This run uses the ASAP7 PDK with modified .lib files. The gates' delay, capacitance and power values were changed, so the results differ from those of the original ASAP7. The other PDK files (.lef, .gds, wire RC) are unchanged.

--- src/rtl/pipe_pkg.sv ---
// Shared pipeline types: the decoded control bundle carried from ID into EX
// and the write-back source encodings.
package pipe_pkg;

    localparam int XLEN_DEF   = 32;
    localparam int REG_AW_DEF = 5;
    localparam int PCNT_W_DEF = 16;

    typedef struct packed {
        logic       ALUASrc;
        logic       ALUBSrc;
        logic [3:0] ALUOp;
        logic [4:0] BrOp;
        logic       DMWr;
        logic [2:0] DMCtrl;
        logic       RUWr;
        logic [1:0] RUDataWrSrc;
    } ctrl_t;

    localparam ctrl_t      CTRL_NOP   = '0;
    localparam logic [1:0] WB_SRC_ALU = 2'b00;
    localparam logic [1:0] WB_SRC_MEM = 2'b01;
    localparam logic [1:0] WB_SRC_PC4 = 2'b10;

endpackage

--- src/rtl/id_ex_hazard_detect.sv ---
// Load-use detector: a load sitting in EX whose destination is read by the
// instruction currently in ID cannot be satisfied by any bypass in time.
module id_ex_hazard_detect
    import pipe_pkg::*;
#(
    parameter int REG_AW = REG_AW_DEF
) (
    input  logic              i_id_valid,
    input  logic              i_ex_valid,
    input  ctrl_t             i_ex_ctrl,
    input  logic [REG_AW-1:0] i_ex_rd,
    input  logic [REG_AW-1:0] i_id_rs1,
    input  logic [REG_AW-1:0] i_id_rs2,
    input  logic              i_id_uses_rs1,
    input  logic              i_id_uses_rs2,
    output logic              o_load_use
);

    logic w_ex_is_load;
    logic w_rs1_hit;
    logic w_rs2_hit;

    // x0 is hardwired to zero, so a load targeting it never creates a dependency
    assign w_ex_is_load = i_ex_valid && (i_ex_ctrl.RUDataWrSrc == WB_SRC_MEM)
                          && (i_ex_rd != '0);
    assign w_rs1_hit    = i_id_uses_rs1 && (i_id_rs1 == i_ex_rd);
    assign w_rs2_hit    = i_id_uses_rs2 && (i_id_rs2 == i_ex_rd);
    assign o_load_use   = i_id_valid && w_ex_is_load && (w_rs1_hit || w_rs2_hit);

endmodule

--- src/rtl/id_ex_stage.sv ---
// ID/EX pipeline register with load-use bubble insertion, same-cycle WB
// bypass into the captured operands and a saturating bubble counter.
module id_ex_stage
    import pipe_pkg::*;
#(
    parameter int XLEN   = XLEN_DEF,
    parameter int REG_AW = REG_AW_DEF,
    parameter int PCNT_W = PCNT_W_DEF
) (
    input  logic              clk,
    input  logic              rst_n,
    input  logic              id_valid,
    input  logic [XLEN-1:0]   id_pc,
    input  logic [XLEN-1:0]   id_ru1,
    input  logic [XLEN-1:0]   id_ru2,
    input  logic [XLEN-1:0]   id_imm,
    input  logic [REG_AW-1:0] id_rs1,
    input  logic [REG_AW-1:0] id_rs2,
    input  logic [REG_AW-1:0] id_rd,
    input  logic              id_uses_rs1,
    input  logic              id_uses_rs2,
    input  ctrl_t             id_ctrl,
    input  logic              wb_ruwr,
    input  logic [REG_AW-1:0] wb_rd,
    input  logic [XLEN-1:0]   wb_data,
    input  logic              ex_flush,
    input  logic              hold,
    output logic              stall_o,
    output logic              ex_valid,
    output logic [XLEN-1:0]   ex_pc,
    output logic [XLEN-1:0]   ex_ru1,
    output logic [XLEN-1:0]   ex_ru2,
    output logic [XLEN-1:0]   ex_imm,
    output logic [REG_AW-1:0] ex_rs1,
    output logic [REG_AW-1:0] ex_rs2,
    output logic [REG_AW-1:0] ex_rd,
    output ctrl_t             ex_ctrl,
    output logic [PCNT_W-1:0] bubble_cnt
);

    logic              r_ex_valid;
    logic [XLEN-1:0]   r_ex_pc;
    logic [XLEN-1:0]   r_ex_ru1;
    logic [XLEN-1:0]   r_ex_ru2;
    logic [XLEN-1:0]   r_ex_imm;
    logic [REG_AW-1:0] r_ex_rs1;
    logic [REG_AW-1:0] r_ex_rs2;
    logic [REG_AW-1:0] r_ex_rd;
    ctrl_t             r_ex_ctrl;
    logic [PCNT_W-1:0] r_bubble_cnt;

    logic w_load_use;
    logic w_wb_live;
    logic w_byp_rs1;
    logic w_byp_rs2;
    logic w_ref_rs1;
    logic w_ref_rs2;

    id_ex_hazard_detect #(.REG_AW(REG_AW)) u_hazard (
        .i_id_valid    (id_valid),
        .i_ex_valid    (r_ex_valid),
        .i_ex_ctrl     (r_ex_ctrl),
        .i_ex_rd       (r_ex_rd),
        .i_id_rs1      (id_rs1),
        .i_id_rs2      (id_rs2),
        .i_id_uses_rs1 (id_uses_rs1),
        .i_id_uses_rs2 (id_uses_rs2),
        .o_load_use    (w_load_use)
    );

    // Bypass compares against ID sources on capture, against held EX sources on refresh
    assign w_wb_live = wb_ruwr && (wb_rd != '0);
    assign w_byp_rs1 = w_wb_live && (wb_rd == id_rs1);
    assign w_byp_rs2 = w_wb_live && (wb_rd == id_rs2);
    assign w_ref_rs1 = w_wb_live && (wb_rd == r_ex_rs1);
    assign w_ref_rs2 = w_wb_live && (wb_rd == r_ex_rs2);

    assign stall_o = rst_n && !ex_flush && (hold || w_load_use);

    always_ff @(posedge clk) begin
        if (!rst_n) begin
            r_ex_valid   <= 1'b0;
            r_ex_pc      <= '0;
            r_ex_ru1     <= '0;
            r_ex_ru2     <= '0;
            r_ex_imm     <= '0;
            r_ex_rs1     <= '0;
            r_ex_rs2     <= '0;
            r_ex_rd      <= '0;
            r_ex_ctrl    <= CTRL_NOP;
            r_bubble_cnt <= '0;
        end else if (ex_flush || (!hold && w_load_use)) begin
            // Flush and bubble clear EX identically; only a bubble is counted
            r_ex_valid <= 1'b0;
            r_ex_pc    <= '0;
            r_ex_ru1   <= '0;
            r_ex_ru2   <= '0;
            r_ex_imm   <= '0;
            r_ex_rs1   <= '0;
            r_ex_rs2   <= '0;
            r_ex_rd    <= '0;
            r_ex_ctrl  <= CTRL_NOP;
            if (!ex_flush && (r_bubble_cnt != '1)) begin
                r_bubble_cnt <= r_bubble_cnt + PCNT_W'(1);
            end
        end else if (hold) begin
            if (w_ref_rs1) begin
                r_ex_ru1 <= wb_data;
            end
            if (w_ref_rs2) begin
                r_ex_ru2 <= wb_data;
            end
        end else begin
            r_ex_valid <= id_valid;
            r_ex_pc    <= id_pc;
            r_ex_ru1   <= w_byp_rs1 ? wb_data : id_ru1;
            r_ex_ru2   <= w_byp_rs2 ? wb_data : id_ru2;
            r_ex_imm   <= id_imm;
            r_ex_rs1   <= id_rs1;
            r_ex_rs2   <= id_rs2;
            r_ex_rd    <= id_rd;
            r_ex_ctrl  <= id_ctrl;
        end
    end

    assign ex_valid   = r_ex_valid;
    assign ex_pc      = r_ex_pc;
    assign ex_ru1     = r_ex_ru1;
    assign ex_ru2     = r_ex_ru2;
    assign ex_imm     = r_ex_imm;
    assign ex_rs1     = r_ex_rs1;
    assign ex_rs2     = r_ex_rs2;
    assign ex_rd      = r_ex_rd;
    assign ex_ctrl    = r_ex_ctrl;
    assign bubble_cnt = r_bubble_cnt;

endmodule

--- config.mk ---
export PLATFORM = asap7
export DESIGN_NAME = id_ex_stage
export DESIGN_NICKNAME = d
export VERILOG_FILES = /design/src/rtl/pipe_pkg.sv /design/src/rtl/id_ex_hazard_detect.sv /design/src/rtl/id_ex_stage.sv
export SDC_FILE = /design/constraint.sdc
export NUM_CORES = 1
export LEC_CHECK = 0
export ABC_AREA = 1
export BUFFER_PORTS_ARGS = -buffer_cell BUFx2_ASAP7_75t_R
export CAP_MARGIN = 25
export CORE_ASPECT_RATIO = 1.1
export CORE_MARGIN = 1.2
export CORE_UTILIZATION = 35
export CORNER = TC
export CTS_BUF_LIST = BUFx8_ASAP7_75t_R
export CTS_CLUSTER_SIZE = 28
export DETAILED_ROUTE_END_ITERATION = 16
export SKIP_CTS_REPAIR_TIMING = 1
export SYNTH_ARGS = -nofsm -noshare
export SYNTH_HDL_FRONTEND = slang
export SYNTH_HIERARCHICAL = 1
export SYNTH_MINIMUM_KEEP_SIZE = 0
export SYNTH_SLANG_ARGS = --single-unit
export TC_NLDM_LIB_FILES = /design/modified/asap7sc7p5t_AO_RVT_TT_nldm_211120.lib /design/modified/asap7sc7p5t_INVBUF_RVT_TT_nldm_220122.lib /design/modified/asap7sc7p5t_OA_RVT_TT_nldm_211120.lib /design/modified/asap7sc7p5t_SIMPLE_RVT_TT_nldm_211120.lib /design/modified/asap7sc7p5t_SEQ_RVT_TT_nldm_220123.lib
export TNS_END_PERCENT = 100
--- constraint.sdc ---
# times in ps, capacitances in fF
create_clock -name clk -period 310 [get_ports clk]
set_input_delay 31 -clock clk [delete_from_list [all_inputs] [get_ports clk]]
set_output_delay 31 -clock clk [all_outputs]
set_load 3 [all_outputs]
--- asap7_excerpts/config.mk ---
# From asap7/config.mk (excerpt)
# A value set with ?= is a default, which the design's own settings replace.
export DONT_USE_CELLS          = *x1p*_ASAP7* *xp*_ASAP7*
export DONT_USE_CELLS          += SDF* ICG*
export IO_PLACER_H             ?= M4
export IO_PLACER_V             ?= M5
export PLACE_DENSITY ?= 0.60
export MIN_ROUTING_LAYER       ?= M2
export MIN_CLK_ROUTING_LAYER   ?= M4
export MAX_ROUTING_LAYER       ?= M7
--- asap7_excerpts/tech.lef ---
# From asap7/lef/asap7_tech_1x_201209.lef (excerpt)
LAYER M1
  TYPE ROUTING ;
  DIRECTION VERTICAL ;
  PITCH 0.036 ;
  WIDTH 0.018 ;
END M1
LAYER M2
  TYPE ROUTING ;
  DIRECTION HORIZONTAL ;
  WIDTH 0.018 ;
  PITCH 0.045 0.036 ;
END M2
LAYER M3
  TYPE ROUTING ;
  DIRECTION VERTICAL ;
  PITCH 0.036 ;
  WIDTH 0.018 ;
END M3
LAYER M4
  TYPE ROUTING ;
  DIRECTION HORIZONTAL ;
  PITCH 0.048 ;
  WIDTH 0.024 ;
END M4
LAYER M5
  TYPE ROUTING ;
  DIRECTION VERTICAL ;
  PITCH 0.048 ;
  WIDTH 0.024 ;
END M5
LAYER M6
  TYPE ROUTING ;
  DIRECTION HORIZONTAL ;
  PITCH 0.064 ;
  WIDTH 0.032 ;
END M6
LAYER M7
  TYPE ROUTING ;
  DIRECTION VERTICAL ;
  PITCH 0.064 ;
  WIDTH 0.032 ;
  TYPE ROUTING ;
  DIRECTION VERTICAL ;
END M7
# From asap7/lef/asap7sc7p5t_28_R_1x_220121a.lef (excerpt)
SITE asap7sc7p5t
  CLASS CORE ;
  SIZE 0.054 BY 0.270 ;
END asap7sc7p5t
--- asap7_excerpts/setRC.tcl ---
# From asap7/setRC.tcl (excerpt)
# kohm/um and fF/um, for estimates until the routed wires are extracted.
set_layer_rc -layer M2 -resistance 4.62311E-02 -capacitance 1.84542E-01
set_layer_rc -layer M3 -resistance 3.63251E-02 -capacitance 1.53955E-01
set_layer_rc -layer M4 -resistance 2.03083E-02 -capacitance 1.89434E-01
set_layer_rc -layer M5 -resistance 1.93005E-02 -capacitance 1.71593E-01
set_layer_rc -layer M6 -resistance 1.18619E-02 -capacitance 1.76146E-01
set_layer_rc -layer M7 -resistance 1.25311E-02 -capacitance 1.47030E-01
set_wire_rc -signal -resistance 3.23151E-02 -capacitance 1.73323E-01
set_wire_rc -clock -resistance 5.13971E-02 -capacitance 1.44549E-01
--- asap7_excerpts/modified/cells.lib ---
/* Modified .lib (not the original ASAP7 values) */
/* An excerpt, not the whole library; the values are the modified ones that the flow read. It holds,
   for a selection of cell families, the type with the most total area after synthesis of the first
   run. Some cells of the worst setup path after layout of the first run are included. Some of that
   path's arcs have their delay table, with only the index points near the path's slews and loads.
   Where several tables fit an arc's edges, the slowest sets its delay; tables that set no delay on
   this path are left out. The other tables are samples, cut to their first index points. Units and
   nominal conditions, the same in each file, are given once. Everything else is left out. */
/* /design/modified/asap7sc7p5t_AO_RVT_TT_nldm_211120.lib (modified) */
library (asap7sc7p5t_AO_RVT_TT_nldm_211120) {
  delay_model : table_lookup;
  capacitive_load_unit (1,ff);
  leakage_power_unit : "1pW";
  time_unit : "1ps";
  voltage_unit : "1V";
  nom_voltage : 0.7;
  lu_table_template (delay_template_7x7_x1) {
    variable_1 : input_net_transition;
    variable_2 : total_output_net_capacitance;
  }
  power_lut_template (power_template_7x7_x1) {
    variable_1 : input_transition_time;
    variable_2 : total_output_net_capacitance;
  }
  cell (AOI21x1_ASAP7_75t_R) {
    area : 0.11664;
    leakage_power () {
      value : 137.116;
    }
    pin (Y) {
      direction : output;
      function : "(!A1 * !B) + (!A2 * !B)";
      timing () {
        related_pin : "A1";
        timing_sense : negative_unate;
        timing_type : combinational;
        cell_fall (delay_template_7x7_x1) {
          index_1 ("10, 20, 40");
          index_2 ("0.72, 1.44, 2.88, 5.76");
          values ( \
            "6.42841, 7.82513, 10.6245, 16.1359", \
            "8.24535, 9.96712, 12.8778, 18.335", \
            "10.6687, 12.986, 16.7878, 22.9336" \
          );
        }
      }
      timing () {
        related_pin : "B";
        timing_sense : negative_unate;
        timing_type : combinational;
        when : "(A1 * !A2)";
        cell_rise (delay_template_7x7_x1) {
          index_1 ("5, 10");
          index_2 ("0.36, 0.72, 1.44");
          values ( \
            "5.89733, 6.88499, 8.8237", \
            "6.90415, 7.87525, 9.84913" \
          );
        }
      }
      internal_power () {
        related_pin : "B";
        when : "(!A1 * !A2)";
        rise_power (power_template_7x7_x1) {
          index_1 ("5, 10");
          index_2 ("0.36, 0.72, 1.44");
          values ( \
            "0.306925, 0.311701, 0.317528", \
            "0.299974, 0.305913, 0.311287" \
          );
        }
      }
    }
    pin (A1) {
      direction : input;
      capacitance : 0.967892;
    }
    pin (A2) {
      direction : input;
      capacitance : 0.838061;
    }
    pin (B) {
      direction : input;
      capacitance : 0.986902;
    }
  }
}
/* /design/modified/asap7sc7p5t_INVBUF_RVT_TT_nldm_220122.lib (modified) */
library (asap7sc7p5t_INVBUF_RVT_TT_nldm_211120) {
  lu_table_template (delay_template_7x7_x1) {
    variable_1 : input_net_transition;
    variable_2 : total_output_net_capacitance;
  }
  cell (BUFx2_ASAP7_75t_R) {
    area : 0.0729;
    leakage_power () {
      value : 103.684;
    }
    pin (Y) {
      direction : output;
      function : "A";
    }
    pin (A) {
      direction : input;
      capacitance : 0.454137;
    }
  }
  cell (BUFx6f_ASAP7_75t_R) {
    area : 0.1458;
    pin (Y) {
      direction : output;
      function : "A";
      timing () {
        related_pin : "A";
        timing_sense : positive_unate;
        timing_type : combinational;
        cell_fall (delay_template_7x7_x1) {
          index_1 ("10, 20, 40");
          index_2 ("23.04, 46.08, 92.16");
          values ( \
            "27.9911, 39.7895, 63.083", \
            "31.236, 43.0172, 66.2658", \
            "37.0406, 48.8062, 72.1716" \
          );
        }
      }
    }
    pin (A) {
      direction : input;
      capacitance : 1.02244;
    }
  }
  cell (INVx1_ASAP7_75t_R) {
    area : 0.04374;
    leakage_power () {
      value : 33.7648;
    }
    pin (Y) {
      direction : output;
      function : "!A";
    }
    pin (A) {
      direction : input;
      capacitance : 0.495942;
    }
  }
  cell (INVx2_ASAP7_75t_R) {
    area : 0.05832;
    pin (Y) {
      direction : output;
      function : "!A";
      timing () {
        related_pin : "A";
        timing_sense : negative_unate;
        timing_type : combinational;
        cell_fall (delay_template_7x7_x1) {
          index_1 ("20, 40, 80");
          index_2 ("1.44, 2.88");
          values ( \
            "9.59509, 12.9774", \
            "12.5998, 17.2747", \
            "16.4394, 22.9061" \
          );
        }
      }
    }
    pin (A) {
      direction : input;
      capacitance : 0.954248;
    }
  }
}
/* /design/modified/asap7sc7p5t_OA_RVT_TT_nldm_211120.lib (modified) */
library (asap7sc7p5t_OA_RVT_TT_nldm_211120) {
  lu_table_template (delay_template_7x7_x1) {
    variable_1 : input_net_transition;
    variable_2 : total_output_net_capacitance;
  }
  cell (OA21x2_ASAP7_75t_R) {
    area : 0.10206;
    leakage_power () {
      value : 135.145;
    }
    pin (Y) {
      direction : output;
      function : "(A1 * B) + (A2 * B)";
      timing () {
        related_pin : "A1";
        timing_sense : positive_unate;
        timing_type : combinational;
        cell_rise (delay_template_7x7_x1) {
          index_1 ("5, 10");
          index_2 ("1.44, 2.88");
          values ( \
            "16.6176, 19.523", \
            "17.8158, 20.7193" \
          );
        }
      }
    }
    pin (A1) {
      direction : input;
      capacitance : 0.626793;
    }
    pin (A2) {
      direction : input;
      capacitance : 0.660927;
    }
    pin (B) {
      direction : input;
      capacitance : 0.647099;
    }
  }
}
/* /design/modified/asap7sc7p5t_SIMPLE_RVT_TT_nldm_211120.lib (modified) */
library (asap7sc7p5t_SIMPLE_RVT_TT_nldm_211120) {
  lu_table_template (delay_template_7x7_x1) {
    variable_1 : input_net_transition;
    variable_2 : total_output_net_capacitance;
  }
  power_lut_template (power_template_7x7_x1) {
    variable_1 : input_transition_time;
    variable_2 : total_output_net_capacitance;
  }
  cell (AND2x2_ASAP7_75t_R) {
    area : 0.08748;
    leakage_power () {
      value : 142.297;
    }
    pin (Y) {
      direction : output;
      function : "(A * B)";
      timing () {
        related_pin : "A";
        timing_sense : positive_unate;
        timing_type : combinational;
        cell_rise (delay_template_7x7_x1) {
          index_1 ("5, 10, 20");
          index_2 ("1.44, 2.88");
          values ( \
            "16.8746, 19.9862", \
            "17.9264, 21.0287", \
            "19.9312, 23.0281" \
          );
        }
      }
      internal_power () {
        related_pin : "B";
        rise_power (power_template_7x7_x1) {
          index_1 ("5, 10");
          index_2 ("1.44, 2.88, 5.76");
          values ( \
            "0.339688, 0.355067, 0.370814", \
            "0.333127, 0.348337, 0.364445" \
          );
        }
      }
    }
    pin (A) {
      direction : input;
      capacitance : 0.45916;
    }
    pin (B) {
      direction : input;
      capacitance : 0.500006;
    }
  }
  cell (NAND3x1_ASAP7_75t_R) {
    area : 0.16038;
    leakage_power () {
      value : 72.5313;
    }
    pin (Y) {
      direction : output;
      function : "(!A) + (!B) + (!C)";
      timing () {
        related_pin : "B";
        timing_sense : negative_unate;
        timing_type : combinational;
        cell_rise (delay_template_7x7_x1) {
          index_1 ("5, 10, 20, 40");
          index_2 ("0.72, 1.44");
          values ( \
            "12.3234, 15.3164", \
            "13.9522, 16.9927", \
            "17.5412, 20.597", \
            "23.6048, 27.4735" \
          );
        }
      }
    }
    pin (A) {
      direction : input;
      capacitance : 1.26771;
    }
    pin (B) {
      direction : input;
      capacitance : 1.23512;
    }
    pin (C) {
      direction : input;
      capacitance : 1.18384;
    }
  }
  cell (NOR2x1_ASAP7_75t_R) {
    area : 0.08748;
    leakage_power () {
      value : 41.852;
    }
    pin (Y) {
      direction : output;
      function : "(!A * !B)";
      timing () {
        related_pin : "A";
        timing_sense : negative_unate;
        timing_type : combinational;
        cell_rise (delay_template_7x7_x1) {
          index_1 ("5, 10, 20");
          index_2 ("0.72, 1.44");
          values ( \
            "10.4457, 13.6034", \
            "12.138, 15.3206", \
            "14.8248, 18.3663" \
          );
        }
      }
    }
    pin (A) {
      direction : input;
      capacitance : 1.14155;
    }
    pin (B) {
      direction : input;
      capacitance : 1.15959;
    }
  }
  cell (OR2x2_ASAP7_75t_R) {
    area : 0.08748;
    leakage_power () {
      value : 129.16;
    }
    pin (Y) {
      direction : output;
      function : "(A) + (B)";
      timing () {
        related_pin : "A";
        timing_sense : positive_unate;
        timing_type : combinational;
        cell_rise (delay_template_7x7_x1) {
          index_1 ("5, 10");
          index_2 ("1.44, 2.88, 5.76");
          values ( \
            "22.2412, 26.2967, 33.5516", \
            "24.3619, 28.4366, 35.6948" \
          );
        }
      }
    }
    pin (A) {
      direction : input;
      capacitance : 0.405374;
    }
    pin (B) {
      direction : input;
      capacitance : 0.416611;
    }
  }
  cell (XOR2x2_ASAP7_75t_R) {
    area : 0.16038;
    leakage_power () {
      value : 131.612;
    }
    pin (Y) {
      direction : output;
      function : "(A * !B) + (!A * B)";
      timing () {
        related_pin : "A";
        timing_sense : positive_unate;
        timing_type : combinational;
        when : "!B";
        cell_rise (delay_template_7x7_x1) {
          index_1 ("5, 10, 20");
          index_2 ("1.44, 2.88");
          values ( \
            "20.1577, 23.5763", \
            "21.2133, 24.6296", \
            "23.1706, 26.571" \
          );
        }
      }
    }
    pin (A) {
      direction : input;
      capacitance : 0.90242;
    }
    pin (B) {
      direction : input;
      capacitance : 0.95259;
    }
  }
}
/* /design/modified/asap7sc7p5t_SEQ_RVT_TT_nldm_220123.lib (modified) */
library (asap7sc7p5t_SEQ_RVT_TT_nldm_220123) {
  lu_table_template (delay_template_7x7) {
    variable_1 : input_net_transition;
    variable_2 : total_output_net_capacitance;
  }
  power_lut_template (passive_power_template_7x1) {
    variable_1 : input_transition_time;
  }
  cell (DFFHQNx1_ASAP7_75t_R) {
    area : 0.2916;
    leakage_power () {
      value : 197.574;
    }
    pin (QN) {
      direction : output;
      function : "IQN";
      timing () {
        related_pin : "CLK";
        timing_sense : non_unate;
        timing_type : rising_edge;
        cell_fall (delay_template_7x7) {
          index_1 ("10, 20");
          index_2 ("0.72, 1.44, 2.88");
          values ( \
            "40.065, 44.5115, 51.5806", \
            "42.8457, 47.2935, 54.3612" \
          );
        }
      }
    }
    pin (CLK) {
      direction : input;
      capacitance : 0.403526;
      internal_power () {
        when : "(!D * !QN)";
        fall_power (passive_power_template_7x1) {
          index_1 ("5, 10");
          values ( \
            "0.929616, 0.924056" \
          );
        }
      }
    }
    pin (D) {
      direction : input;
      capacitance : 0.474999;
    }
    ff (IQN,IQNN) {
      clocked_on : "CLK";
      next_state : "!D";
    }
  }
}
# results with the modified .lib
* Word level (Yosys, flattened, before mapping) *
Cells that the tools add are included.

storage, ports and cells
  flip-flop bits (word level) = 178
  output and inout bits = 179
  word-level logic and storage cells = 59

cells by class
  add/sub/neg operators = 1
  equal/unequal tests = 10
  mux-type cells = 6
  bitwise logic cells = 1
  reductions and logical operators = 24

operator list
  cell                   count
  $mux 32                6
  $eq 5x5->1             6
  $add 16x1->16 const B  1
  $ne 16x16->1 const B   1
  $logic_and 1x1->1      15
  $reduce_bool 5->1      2
  $ne 2x1->1 const B     2
  $logic_or 1x1->1       3
  $eq 2x1->1 const B     1
  $logic_not 1->1        2
  $reduce_and 2->1       1
  $reduce_or 2->1        1
  $not 1->1              1

* Depth between registers and ports, before layout *
Gate-level depths: netlist of the first run.

  depth after elaboration = 8
  gate-level depth with buffers = 13
  depth with buffers taken out = 12

* Cells and area by module *
The synthesis of the first run kept the hierarchy.

modules (own cells, without submodules)
  module               times used  cells an instance  area each (µm²)  seq. area each (µm²)
  id_ex_stage          1           1093               135.915          51.905
  id_ex_hazard_detect  1           38                 3.689            0.000

* Least setup slack after synthesis of the first run *
OpenSTA, ideal clock, no wires.

  path kind = reg-to-reg
  start point = register r_ex_rd[0], in the netlist ex_rd[0]
  end point = register r_ex_ru1[10], in the netlist ex_ru1[10]
  arrival time = 243.1 ps
  data required time = 294.9 ps
  path slack = 51.8 ps
  stages on the path, launching flop included = 12
  buffers on the path = 1
  cell sequence = DFFHQNx1 -> INVx1 -> INVx2 -> NAND2x1 -> AOI21x1 -> NAND3x1 -> AOI21x1 -> AOI21x1 -> INVx1 -> BUFx2 -> AO21x1 -> AOI21x1

between the ends
  longest elaborated chain between the ends = 7
  elaborated cells between the ends (all ways) = 12

RTL lines
  what                                                          line                                                                             source
  start, declared                                               id_ex_stage.sv:48                                                                logic [REG_AW-1:0] r_ex_rd;
  start signal, assigned                                        id_ex_stage.sv:121                                                               r_ex_rd <= id_rd;
  $eq 5x5->1, or another cell as far along                      id_ex_hazard_detect.sv:26                                                        assign w_rs1_hit = i_id_uses_rs1 && (i_id_rs1 == i_ex_rd);
  $logic_and 1x1->1, on equally long branches                   id_ex_hazard_detect.sv:26, id_ex_hazard_detect.sv:25, id_ex_hazard_detect.sv:27
  $logic_or 1x1->1 / $logic_and 1x1->1 (equally long branches)  id_ex_hazard_detect.sv:28                                                        assign o_load_use = i_id_valid && w_ex_is_load && (w_rs1_hit || w_rs2_hit);
  $logic_and 1x1->1 (*)                                         id_ex_hazard_detect.sv:28
  net w_load_use                                                id_ex_stage.sv:52                                                                logic w_load_use;
  $logic_and 1x1->1 (*)                                         id_ex_stage.sv:92                                                                end else if (ex_flush || (!hold && w_load_use)) begin
  $logic_or 1x1->1 (*)                                          id_ex_stage.sv:92
  $reduce_or 2->1 (no line) (*)                                 --
  end signal, assigned                                          id_ex_stage.sv:108                                                               r_ex_ru1 <= wb_data;
  end signal, assigned                                          id_ex_stage.sv:116                                                               r_ex_ru1 <= w_byp_rs1 ? wb_data : id_ru1;
  end, declared                                                 id_ex_stage.sv:43                                                                logic [XLEN-1:0] r_ex_ru1;

Mark *: on every way through the listed nets, which the timed path passes. The rest lies on a longest branch.
A chain may end at the register's enable or synchronous reset.

* Worst setup path in the final report of the first run *
  start point = register r_ex_rd[3], in the netlist ex_rd[3]
  end point = register r_ex_ru2[18], in the netlist ex_ru2[18]

between the ends
  longest elaborated chain between the ends = 7
  elaborated cells between the ends (all ways) = 12

RTL lines
  what                                                          line                                                                             source
  $eq 5x5->1, or another cell as far along                      id_ex_hazard_detect.sv:26
  $logic_and 1x1->1, on equally long branches                   id_ex_hazard_detect.sv:26, id_ex_hazard_detect.sv:25, id_ex_hazard_detect.sv:27
  $logic_or 1x1->1 / $logic_and 1x1->1 (equally long branches)  id_ex_hazard_detect.sv:28
  $logic_and 1x1->1 (*)                                         id_ex_hazard_detect.sv:28
  net w_load_use                                                id_ex_stage.sv:52
  $logic_and 1x1->1 (*)                                         id_ex_stage.sv:92
  $logic_or 1x1->1 (*)                                          id_ex_stage.sv:92
  $reduce_or 2->1 (no line) (*)                                 --
  end signal, assigned                                          id_ex_stage.sv:111                                                               r_ex_ru2 <= wb_data;
  end signal, assigned                                          id_ex_stage.sv:117                                                               r_ex_ru2 <= w_byp_rs2 ? wb_data : id_ru2;
  end, declared                                                 id_ex_stage.sv:44                                                                logic [XLEN-1:0] r_ex_ru2;

Marked as above.

* Use of the excerpt's cells after synthesis of the first run *
instances and area
  cell              count  area (µm²)
  DFFHQNx1          178    51.905
  AND2x2            217    18.983
  AOI21x1           126    14.697
  INVx1             193    8.442
  NAND3x1           38     6.094
  BUFx2             44     3.208
  XOR2x2            14     2.245
  BUFx6f            12     1.750
  INVx2             12     0.700
  NOR2x1            7      0.612
  OA21x2            3      0.306
  OR2x2             3      0.262
  other types (18)  284    30.399
  all cells         1131   139.604

* Worst setup path after layout of the first run, arc by arc *
With extracted wires. A load is pins plus wire; the timer also models wire resistance, so a delay can differ from the table's value at that load.

start of the path
  path kind = reg-to-reg
  clock arrival at the launching flip-flop = 57.8 ps

arc by arc
  cell      timing arc  transitions   input wire delay (ps)  slew at the input (ps)  output load (fF)  cell delay (ps)  output arrival (ps)
  DFFHQNx1  CLK -> QN   rise -> fall  0.0                    16.2                    0.51              40.5             98.3
  INVx1     A -> Y      fall -> rise  0.0                    14.1                    4.94              26.8             125.2
  INVx2     A -> Y      rise -> fall  0.3                    47.8                    2.07              15.5             140.9
  NAND2x1   A -> Y      fall -> rise  0.1                    17.8                    1.11              16.5             157.6
  AOI21x1   A1 -> Y     rise -> fall  0.1                    17.9                    1.29              9.1              166.8
  NAND3x1   B -> Y      fall -> rise  0.1                    10.3                    1.02              15.3             182.3
  AOI21x1   A1 -> Y     rise -> fall  0.1                    21.3                    2.66              12.5             194.9
  AOI21x1   A2 -> Y     fall -> rise  0.4                    16.1                    4.10              17.5             212.8
  INVx2     A -> Y      rise -> fall  0.5                    30.7                    1.80              12.2             225.4
  BUFx6f    A -> Y      fall -> fall  0.1                    13.5                    48.29             27.5             253.0
  AO21x1    B -> Y      fall -> fall  37.8                   127.4                   1.07              28.2             319.1
  AOI21x1   B -> Y      fall -> rise  0.1                    9.8                     0.70              7.8              326.9
  BUFx2     A -> Y      rise -> rise  0.1                    9.9                     0.66              15.7             342.7

at the end point
  arrival time = 342.8 ps
  data required time = 358.1 ps
  path slack = 15.3 ps

# results with the modified .lib
==> summary.md, run 1 <==
| Metric | Value |
|---|---|
| Outcome | finished clean |
| Setup Viol. Count Final | 0 |
| Clock transition at path regs | approximately 17 ps |
| CP startpoint | ex_rd[3] |
| Yosys warns | 33 |
| Synth async-reset ratio | 0 |
| Commonest cells post-synth | AND2x2 (217), INVx1 (193), DFFHQNx1 (178), AO21x1 (133), AOI21x1 (126) |
| Main flop type after synthesis | DFFHQNx1 |
| Core Box Area | a little under 400 µm² |
| Most common cell in the netlist | AND2x2 |
| R2R depth | 12 |
| Detail Route Antenna Nets | 0 |
| Fill cells | around 2100 |
| Slowest Stage Delay on Critical Path | 40 ps |
| Largest net degree at the start of global routing | 76 |
| Clk buf depth | 2 |
| IO Pins | between 300 and 400 |
| Share of cells above drive strength 1 | 0.519 |
| Crit path DAT | ~340 ps |
| Setup TNS Final | 0 ps |
| Register-to-register setup slack | about 15 ps |
| Tmin final | between 200 and 300 ps |
| PortBufs | roughly 380 |
| Crit path capture type | register |
| # DRC | 0 |
| Worst setup SP type | register |
| Peak supply drop | 4740 µV |
| Final hold violation count | 0 |
| CP max FO | 53 |
| Register area | 51.9 µm² |
| Htree depth | 4 |
| Setup CP Type | reg2reg |
| NumNets Final | roughly 1800 |
| Die footprint | roughly 500 µm² |
| First-pass GRT wire length | ~5600 µm |
| RR Startpoint | ex_rd[3] |
| Detail Placement HPWL | between 2000 and 3000 µm |
| Die Span X | about 21 µm |
| CTS tree | done |
| Leak | about 140 nW |
| Synthesis-to-layout area growth | 30.9% |
| Ranking of synthesized cells by area | DFFHQNx1 (37%), AND2x2 (14%), AOI21x1 (11%) |
| Detailed Route Iter0 Violations | 158 |
| Family with the most delay on the worst path | buffers and inverters |
| Pwr Density | 12200 nW/µm² |
| Multi-input gate area | 71.3 µm² |
| Top cell type's share of synthesized area | 0.372 |
| Required time of the critical path | ~360 ps |
| Post-Synthesis Cells | approximately 1100 |
| Slowest cell on crit path | DFFHQNx1 |
| Initial Util | 0.354 |
| Final Instance Area | about 180 µm² |
| Root Buffer | BUFx8 |
| Hold EP | ex_ru1[27] |
| WHS Path Cells | 4 |
| Clock Sinks | 178 |
| Routability cong. | roughly 0.55 |
| R2r endpoint | ex_ru2[18] |
| Syn_nets | 1337 |
| Fmax achieved | 3390 MHz |
| Cell Area, Synth | between 100 and 150 µm² |
| Max-cap violation count | 0 |
| GRT Total Usage | 0.0892 |
| Post-synthesis sequential area ratio | 0.372 |
| Total number of vias | about 11000 |
| Die Height | approximately 23 µm |
| Slew headroom | 0.401 |
| Leading area contributor after synthesis | DFFHQNx1 |
| Worst skew pair latency | roughly 58 ps |
| Tot Pwr | between 2 and 2.5 mW |
| Number of global-route vias before repair | about 10000 |
| Dpl cell area | 167 µm² |
| Mean Syn Cell Area | ~0.12 µm² |
| Fin. max-slew vios | 0 |
| Detailed Route WL | between 3000 and 4000 µm |
| Cell Chain, Critical Path | INVx1, INVx2, NAND2x1, AOI21x1, NAND3x1, AOI21x1, AOI21x1, INVx2, BUFx6f, AO21x1, AOI21x1, BUFx2 |
| Clock Skew | just under 4 ps |
| Post-DR vias/cell | around 6.2 |
| Num CTS Buffers | 17 |
| RSZ-0062 raised after global routing | no |
| Wire per inst | between 2 and 2.5 µm |
| Worst path most repeated cell | AOI21x1 |
| Number of core rows | 77 |
| Gr ovfl total | 0 |
| Worst-Margin Slew | between 150 and 200 ps |
| WHS | between 3 and 4 ps |
| Critical hold path startpoint | id_ru1[27] |
| Fin crit share | 0.951 |
| Hold WC Path Type | in2reg |
| N_diodes | 0 |
| Netlist cell types | 30 |
| Flops & latches, synth | about 180 |
| Buf+Inv Stages, Crit Path | 5 |
| Pre-Repair DR Iteration Count | 4 |
## power breakdown
| part | internal (mW) | switching [mW] | total [mW] |
|---|---|---|---|
| registers | 1.15 | 0.00704 | 1.15 |
| clock network | 0.407 | 0.235 | 0.642 |
| logic | 0.274 | 0.164 | 0.438 |
## sequential cells by signal (all words and copies together), names as in the netlist, 5 cells and up
name        flops
ex_ru1         32
ex_pc          32
ex_rd           5
ex_rs2          5
bubble_cnt     16
ex_rs1          5
ex_ru2         32
ex_ctrl        18
ex_imm         32
## layout by cell type, fill, tap and decap left out, types with 3 or more instances in the layout
master and n:
AND2x2 217, AND3x1 11, AO21x1 133, AO31x2 7, AOI211x1 6, AOI21x1 126, AOI22x1 30, BUFx2 534
BUFx3 10, BUFx6f 10, BUFx8 20, DFFHQNx1 178, INVx1 191, INVx2 14, INVx3 5, INVx4 5
NAND2x1 57, NAND3x1 38, NOR2x1 7, OA21x2 3, OR2x2 3, XNOR2x2 6, XOR2x1 8, XOR2x2 14
## final cells by class
cell class,count,share of cell area
Multi-Input combinational cell,674,0.390
Sequential cell,178,0.284
Timing Repair Buffer,554,0.226
Inverter,206,0.0507
Tap cell,154,0.0246
Clock buffer,20,0.0191
Clock inverter,12,0.00574
## per-stage QoR
stage	worst slack, ps	cells	util
6_report	15.3	1798	0.464
5_1_grt	13.5	1798	0.464
4_1_cts	25.5	1648	0.436
3_3_place_gp	33.3	1616	0.425
3_5_place_dp	29.3	1616	0.425
2_1_floorplan	51.8	1131	-
## worst max path at each step
stage | to | slack, ps | cells after the start
after global routing | ex_ru2[16] | 13 | 12
after global placement | bubble_cnt[9] | 33 | 11
after CTS | stall_o | 25 | 8
final | ex_ru2[18] | 15 | 12
after detailed placement | bubble_cnt[9] | 29 | 11
after floorplan | ex_ru1[10] | 52 | 11
## cells by family after synthesis
group,synth area share
AOI/OAI and AO/OA,0.243
buffers and inverters,0.117
DFF,0.372
xor gates and xnor gates,0.0330
and+or+nand+nor,0.235
## worst register-to-register path: cells and delay by family (launching register included)
| kind | cells | stage delay, ps |
|---|---|---|
| AO/OA/AOI/OAI | 5 | 114 |
| buffers and inverters | 5 | 99 |
| flip-flops | 1 | 40 |
| AND/OR/NAND/NOR | 2 | 32 |
## metal layers
metal	vias to the layer above	track usage	wire length, µm
M3	683	0.155	1620
M5	0	0.0347	200
M7	-	0	0
M4	182	0.0620	543
M6	0	0	0
M1	4525	-	-
M2	5772	0.191	1450
(Power assumes the default switching activity.)
==> run 2, diff against run 1 <==
--- a/config.mk
+++ b/config.mk
@@ -15,6 +15,7 @@
 export CTS_BUF_LIST = BUFx8_ASAP7_75t_R
 export CTS_CLUSTER_SIZE = 28
 export DETAILED_ROUTE_END_ITERATION = 16
+export RECOVER_POWER = 100
 export SKIP_CTS_REPAIR_TIMING = 1
 export SYNTH_ARGS = -nofsm -noshare
 export SYNTH_HDL_FRONTEND = slang
# results with the modified .lib
==> run 2 against run 1 <==
Effect of this change: sequential share of layout area about the same; cell count unchanged; clock power about the same; critical path type unchanged.
==> summary.md, run 2 (synthesis gave the netlist of run 1 again) <==
| Metric | Value |
|---|---|
| Worst setup SP type | register |
| Slowest Stage Delay on Critical Path | 40 ps (about the same) |
| Core Box Area | 394 µm² (unchanged) |
| Max-cap violation count | 0 (unchanged) |
| Detail Placement HPWL | 2840 µm (unchanged) |
| M2 Routed Length | 1450 µm (unchanged) |
| Synthesis-to-layout area growth | 30.8% |
| Setup Viol. Count Final | 0 (unchanged) |
| Setup TNS Final | 0 ps (unchanged) |
| Largest net degree at the start of global routing | 76 (unchanged) |
| M2 usage | 0.191 (unchanged) |
| Root Buffer | BUFx8 |
| Share of cells above drive strength 1 | 0.513 (-0.00669) |
| Die footprint | 501 µm² (unchanged) |
| Final hold violation count | 0 (unchanged) |
| Fin. max-slew vios | 0 (unchanged) |
| M3 routed WL | 1620 µm (unchanged) |
| Post-DR vias/cell | 6.21 (unchanged) |
| Pwr Density | 12200 nW/µm² (about the same) |
| Outcome | finished clean |
| Buf+Inv Stages, Crit Path | 5 (unchanged) |
| CTS tree | done |
| Family with the most delay on the worst path | buffers and inverters |
| Number of core rows | 77 (unchanged) |
| Final Instance Area | 183 µm² (-0.11%) |
| RSZ-0062 raised after global routing | no |
| Crit path capture type | register |
| Clock Skew | 3.84 ps (+0.000100 ps) |
| Dpl cell area | 167 µm² (unchanged) |
| Crit path DAT | 347 ps (+4 ps) |
| Peak supply drop | 4740 µV (unchanged) |
| Slew headroom | 0.401 (about the same) |
| Worst path most repeated cell | AOI21x1 |
| Hold WC Path Type | in2reg |
| Worst skew pair latency | 58 ps (about the same) |
| Grt M3 use | 0.155 (unchanged) |
| Gr ovfl total | 0 (unchanged) |
| # DRC | 0 (unchanged) |
| NumNets Final | 1837 (unchanged) |
| Leak | 139 nW (-0.33%) |
| Final non-filler cell total | 1798 (unchanged) |
| Total number of vias | 11200 (unchanged) |
| Routability cong. | 0.552 (unchanged) |
| Setup CP Type | reg2reg |
| GRT Total Usage | 0.0892 (unchanged) |
| CP max FO | 53 (unchanged) |
| Detailed Route Iter0 Violations | 158 (unchanged) |
| Initial Util | 0.354 (unchanged) |
| IO Pins | 385 (unchanged) |
| Num CTS Buffers | 17 (unchanged) |
| Required time of the critical path | 358 ps (about the same) |
| Detailed Route WL | 3820 µm (unchanged) |
| Cell Chain, Critical Path | INVx1, INVx2, NAND2x1, AOI21x1, NAND3x1, AOI21x1, AOI21x1, INVx1, BUFx6f, AO21x1, AOI21x1, BUFx2 |
| Commonest non-fill, non-tap cell in the layout | BUFx2 |
| Most frequent cells in the layout | BUFx2 (537), AND2x2 (217), INVx1 (202) |
| Clock Sinks | 178 (unchanged) |
| M4 wire len | 543 µm (unchanged) |
| Busiest grt layer | M2 |
| Clock transition at path regs | 17 ps (about the same) |
| Fmax achieved | 3350 MHz (-1.4%) |
| Pre-Repair DR Iteration Count | 4 (unchanged) |
| Tmin final | 299 ps (+4.05 ps) |
| Wire per inst | 2.13 µm (unchanged) |
| Htree depth | 4 (unchanged) |
| Slowest cell on crit path | DFFHQNx1 |
| M4 Use GR | 0.0620 (unchanged) |
| Number of global-route vias before repair | 10000 (unchanged) |
| Die Span X | 21.4 µm (unchanged) |
| PortBufs | 384 (unchanged) |
| WHS | 3.76 ps (+0.000390 ps) |
| Clk buf depth | 2 (unchanged) |
| Detail Route Antenna Nets | 0 (unchanged) |
| First-pass GRT wire length | 5580 µm (unchanged) |
| N_diodes | 0 (unchanged) |
| Worst-Margin Slew | 192 ps (-0.000366 ps) |
| Dpl cells | 1616 (unchanged) |
| Die Height | 23.3 µm (unchanged) |
| Fin crit share | 0.964 (+0.0131) |
-- run 2: metrics by stage --
| step | setup slack (ps) | total power [mW] | utilization |
|---|---|---|---|
| after floorplan | 51.8 | 1.46 | - |
| after global placement | 33.3 | 1.58 | 0.425 |
| after detailed placement | 29.3 | 1.58 | 0.425 |
| after CTS | 25.5 | 2.20 | 0.436 |
| after global routing | 4.77 | 2.28 | 0.463 |
| final | 11.3 | 2.23 | 0.463 |
-- run 2: cell type report --
type                    count  area [µm²]
multi-input cells         674        71.3
clock inverters            12        1.05
fillers                  2085         211
well taps                 154        4.49
repair buffers            554        41.2
flip-flops and latches    178        51.9
clock buffers              20        3.50
inverters                 206        9.10
-- run 2: path summary, 6_finish.rpt --
check,from,endpoint,slack (ps),cells past startpoint
max,ex_rd[3],ex_ru2[18],11,12
min,id_ru1[27],ex_ru1[27],4,4
max reg2reg,ex_rd[3],ex_ru2[18],11,12
min reg2reg,bubble_cnt[13],bubble_cnt[13],40,1
-- run 2: per-layer routing --
layer | vias up | share of wire
M5 | 0 | 0.052
M1 | 4525 | -
M6 | 0 | 0
M7 | - | 0
M4 | 182 | 0.14
M3 | 683 | 0.43
M2 | 5772 | 0.38
-- run 2: worst register-to-register path: cells and delay by family (launching register included) --
kind | cells | stage delay [ps]
AOI/OAI and AO/OA | 5 | 112
DFF | 1 | 40
buffers and inverters | 5 | 104
and+or+nand+nor | 2 | 32
-- run 2: power by group --
part | internal, mW | switching (mW) | total (mW)
combinational | 0.273 | 0.164 | 0.438
clock | 0.407 | 0.235 | 0.642
sequential | 1.15 | 0.00704 | 1.15
total | 1.83 | 0.407 | 2.23
==> run 3, diff against run 2 <==
--- a/config.mk
+++ b/config.mk
@@ -5,7 +5,7 @@
 export SDC_FILE = /design/constraint.sdc
 export NUM_CORES = 1
 export LEC_CHECK = 0
-export ABC_AREA = 1
+export ABC_AREA = 0
 export BUFFER_PORTS_ARGS = -buffer_cell BUFx2_ASAP7_75t_R
 export CAP_MARGIN = 25
 export CORE_ASPECT_RATIO = 1.1
# results with the modified .lib
==> run 3 against run 2 <==
Effect of this change: the flow now finishes with violations (setup timing); power down 3.4%; sequential share of layout area up 4.4 points; cell count down 18%; non-clock buffer count down 115; combinational power down 16%; worst hold slack better by 1.2 ps; global-route usage up 0.91 points; flip-flop and latch count unchanged; die area down 13%.
==> summary.md, run 3 <==
| Metric | Value |
|---|---|
| Wire per inst | 2.52 µm (+19%) |
| Netlist cell types | 25 (-17%) |
| First-pass GRT wire length | 5360 µm (-3.9%) |
| Fin crit share | 1.09 (+0.128) |
| Number of core rows | 71 (-7.8%) |
| GRT Total Usage | 0.0982 (+0.00908) |
| M4 wire len | 519 µm (-4.4%) |
| Detail Placement HPWL | 2730 µm (-3.9%) |
| Post-DR vias/cell | 6.85 (+10%) |
| Fin. max-slew vios | 0 (unchanged) |
| Die Span X | 20.1 µm (-6.5%) |
| Detailed Route Iter0 Violations | 403 (+160%) |
| Initial Util | 0.356 (+0.00134) |
| Worst skew pair latency | 59 ps (about the same) |
| Core Box Area | 337 µm² (-14%) |
| Core Util, Final | 0.469 (+0.00553) |
| N_diodes | 0 (unchanged) |
| Detailed Route WL | 3700 µm (-3.1%) |
| PortBufs | 384 (unchanged) |
| Htree depth | 4 (unchanged) |
| Gr ovfl total | 0 (unchanged) |
| Share of cells above drive strength 1 | 0.630 (+0.117) |
| Crit path DAT | 386 ps (+39 ps) |
| CTS tree | done |
| Multi-input gate area | 54.4 µm² (-24%) |
| Most frequent cells in the layout | BUFx2 (389), INVx1 (178), DFFHQNx1 (178) |
| Worst setup SP type | register |
| Setup CP Type | reg2reg |
| Violated checks | setup timing |
| Peak supply drop | 4960 µV (+4.6%) |
| Detail Route Antenna Nets | 0 (unchanged) |
| Clk buf depth | 2 (unchanged) |
| Pre-Repair DR Iteration Count | 5 (+1) |
| Dpl cell area | 151 µm² (-9.8%) |
| Pwr Density | 13600 nW/µm² (+11%) |
| Crit path capture type | register |
| # DRC | 0 (unchanged) |
| Mean Syn Cell Area | 0.128 µm² (+4.1%) |
| M2 Routed Length | 1370 µm (-5.5%) |
| Syn_nets | 1140 (-15%) |
| Post-synthesis sequential area ratio | 0.433 (+0.0607) |
| Final hold violation count | 0 (unchanged) |
| Clock transition at path regs | 17 ps (about the same) |
| Top cell type's share of synthesized area | 0.433 (+0.0607) |
| Tmin final | 338 ps (+39.7 ps) |
| Most common cell in the netlist | INVx1 |
| Fill cells | 1835 (-12%) |
| Yosys warns | 33 (unchanged) |
| Worst-Margin Slew | 159 ps (-32.5 ps) |
| Total number of vias | 10100 (-9.8%) |
| Commonest cells post-synth | INVx1 (184), DFFHQNx1 (178), OA211x2 (154), OR2x2 (103), BUFx2 (77) |
| Synthesis-to-layout area growth | 31.8% |
| Hold WC Path Type | in2reg |
| Routability cong. | 0.569 (+3.0%) |
| Num CTS Buffers | 17 (unchanged) |
| Final non-filler cell total | 1469 (-18%) |
| Main flop type after synthesis | DFFHQNx1 |
| Cell Area, Synth | 120 µm² (-14%) |
| Ranking of synthesized cells by area | DFFHQNx1 (43%), OA211x2 (15%), OR2x2 (7.5%) |
| Leading area contributor after synthesis | DFFHQNx1 |
| Largest net degree at the start of global routing | 67 (-12%) |
| CP max FO | 7 (-87%) |
| Setup TNS Final | -380 ps (-380 ps) |
| Leak | 119 nW (-14%) |
| Required time of the critical path | 357 ps (about the same) |
| Outcome | finished, violations left |
| Slew headroom | 0.502 (+0.101) |
| Die Height | 21.8 µm (-6.5%) |
| M3 routed WL | 1540 µm (-5.3%) |
| Dpl cells | 1426 (-12%) |
| RSZ-0062 raised after global routing | yes |
| Commonest non-fill, non-tap cell in the layout | BUFx2 |
| Die footprint | 438 µm² (-13%) |
| Max-cap violation count | 0 (unchanged) |
| Setup Viol. Count Final | 54 (+54) |
| Fmax achieved | 2950 MHz (-12%) |
| IO Pins | 385 (unchanged) |
| Clock Skew | 4.43 ps (+0.586 ps) |
| Post-Synthesis Cells | 934 (-17%) |
| NumNets Final | 1520 (-17%) |
| Final Instance Area | 158 µm² (-13%) |
| Flops & latches, synth | 178 (unchanged) |
| Number of global-route vias before repair | 9384 (-6.6%) |
| Synth async-reset ratio | 0 (unchanged) |
| Root Buffer | BUFx8 |
| Register area | 51.9 µm² (unchanged) |
| Final WS setup | -28.5 ps (-39.7 ps) |
| Clock Sinks | 178 (unchanged) |
[run 3: cell types whose count changed after synthesis, sizes merged, moves of 52 or more]
cell / delta
AND2: -170
OA211: +153
AO21: -128
AOI21: -122
OR2: +100
NAND2: -52
[run 3: through the flow]
stage | hold WS (ps) | power (mW) | setup slack, ps
5_1_grt | 0.253 | 2.20 | -39.0
2_1_floorplan | 41.0 | 1.42 | -28.0
3_3_place_gp | 43.7 | 1.56 | -28.3
3_5_place_dp | 43.7 | 1.56 | -29.0
6_report | 4.94 | 2.16 | -28.5
4_1_cts | 1.67 | 2.16 | -30.6
[run 3: kinds of logic after synthesis]
logic type | count (synthesis) | share of synthesized area
AO/OA/AOI/OAI | 258 | 0.258
XOR/XNOR | 32 | 0.0429
buffers and inverters | 262 | 0.115
flip-flops | 178 | 0.433
AND/OR/NAND/NOR | 204 | 0.152
[run 3: layer usage]
metal	part of all wire	global-route usage	vias to the layer above
M1	-	-	3921
M2	0.37	0.207	5130
M3	0.42	0.174	800
M4	0.14	0.0600	213
M5	0.072	0.0468	2
M6	0.00081	0	0
M7	0	0	-
[run 3: layout make-up]
| type | count | share of cell area |
|---|---|---|
| Tap cell | 142 | 0.0262 |
| Multi-Input combinational cell | 494 | 0.344 |
| Clock inverter | 14 | 0.0159 |
| Inverter | 184 | 0.0519 |
| Clock buffer | 18 | 0.0199 |
| Timing Repair Buffer | 439 | 0.214 |
| Sequential cell | 178 | 0.328 |
[run 3: path summary, 6_finish.rpt]
| kind | from | cells past startpoint | to | slack (ps) |
|---|---|---|---|---|
| max | ex_rd[2] | 11 | bubble_cnt[12] | -28 |
| min | wb_data[28] | 3 | ex_ru2[28] | 5 |
| max reg2reg | ex_rd[2] | 11 | bubble_cnt[12] | -28 |
| min reg2reg | bubble_cnt[10] | 1 | bubble_cnt[10] | 44 |
[run 3: worst max-delay path: stages (launching register included)]
cell and delay (ps):
DFFHQNx1 48, INVx3 12, XNOR2x2 26, AND4x1 26, AND3x1 20, OA21x2 19
INVx2 8, OR5x1 64, OR4x1 49, BUFx6f 22, OAI21x1 9, OA211x2 21
[run 3: report_power, final]
group          switching, mW  internal (mW)
sequential           0.00687           1.15
clock                  0.248          0.382
combinational          0.130          0.238
total                  0.385           1.77
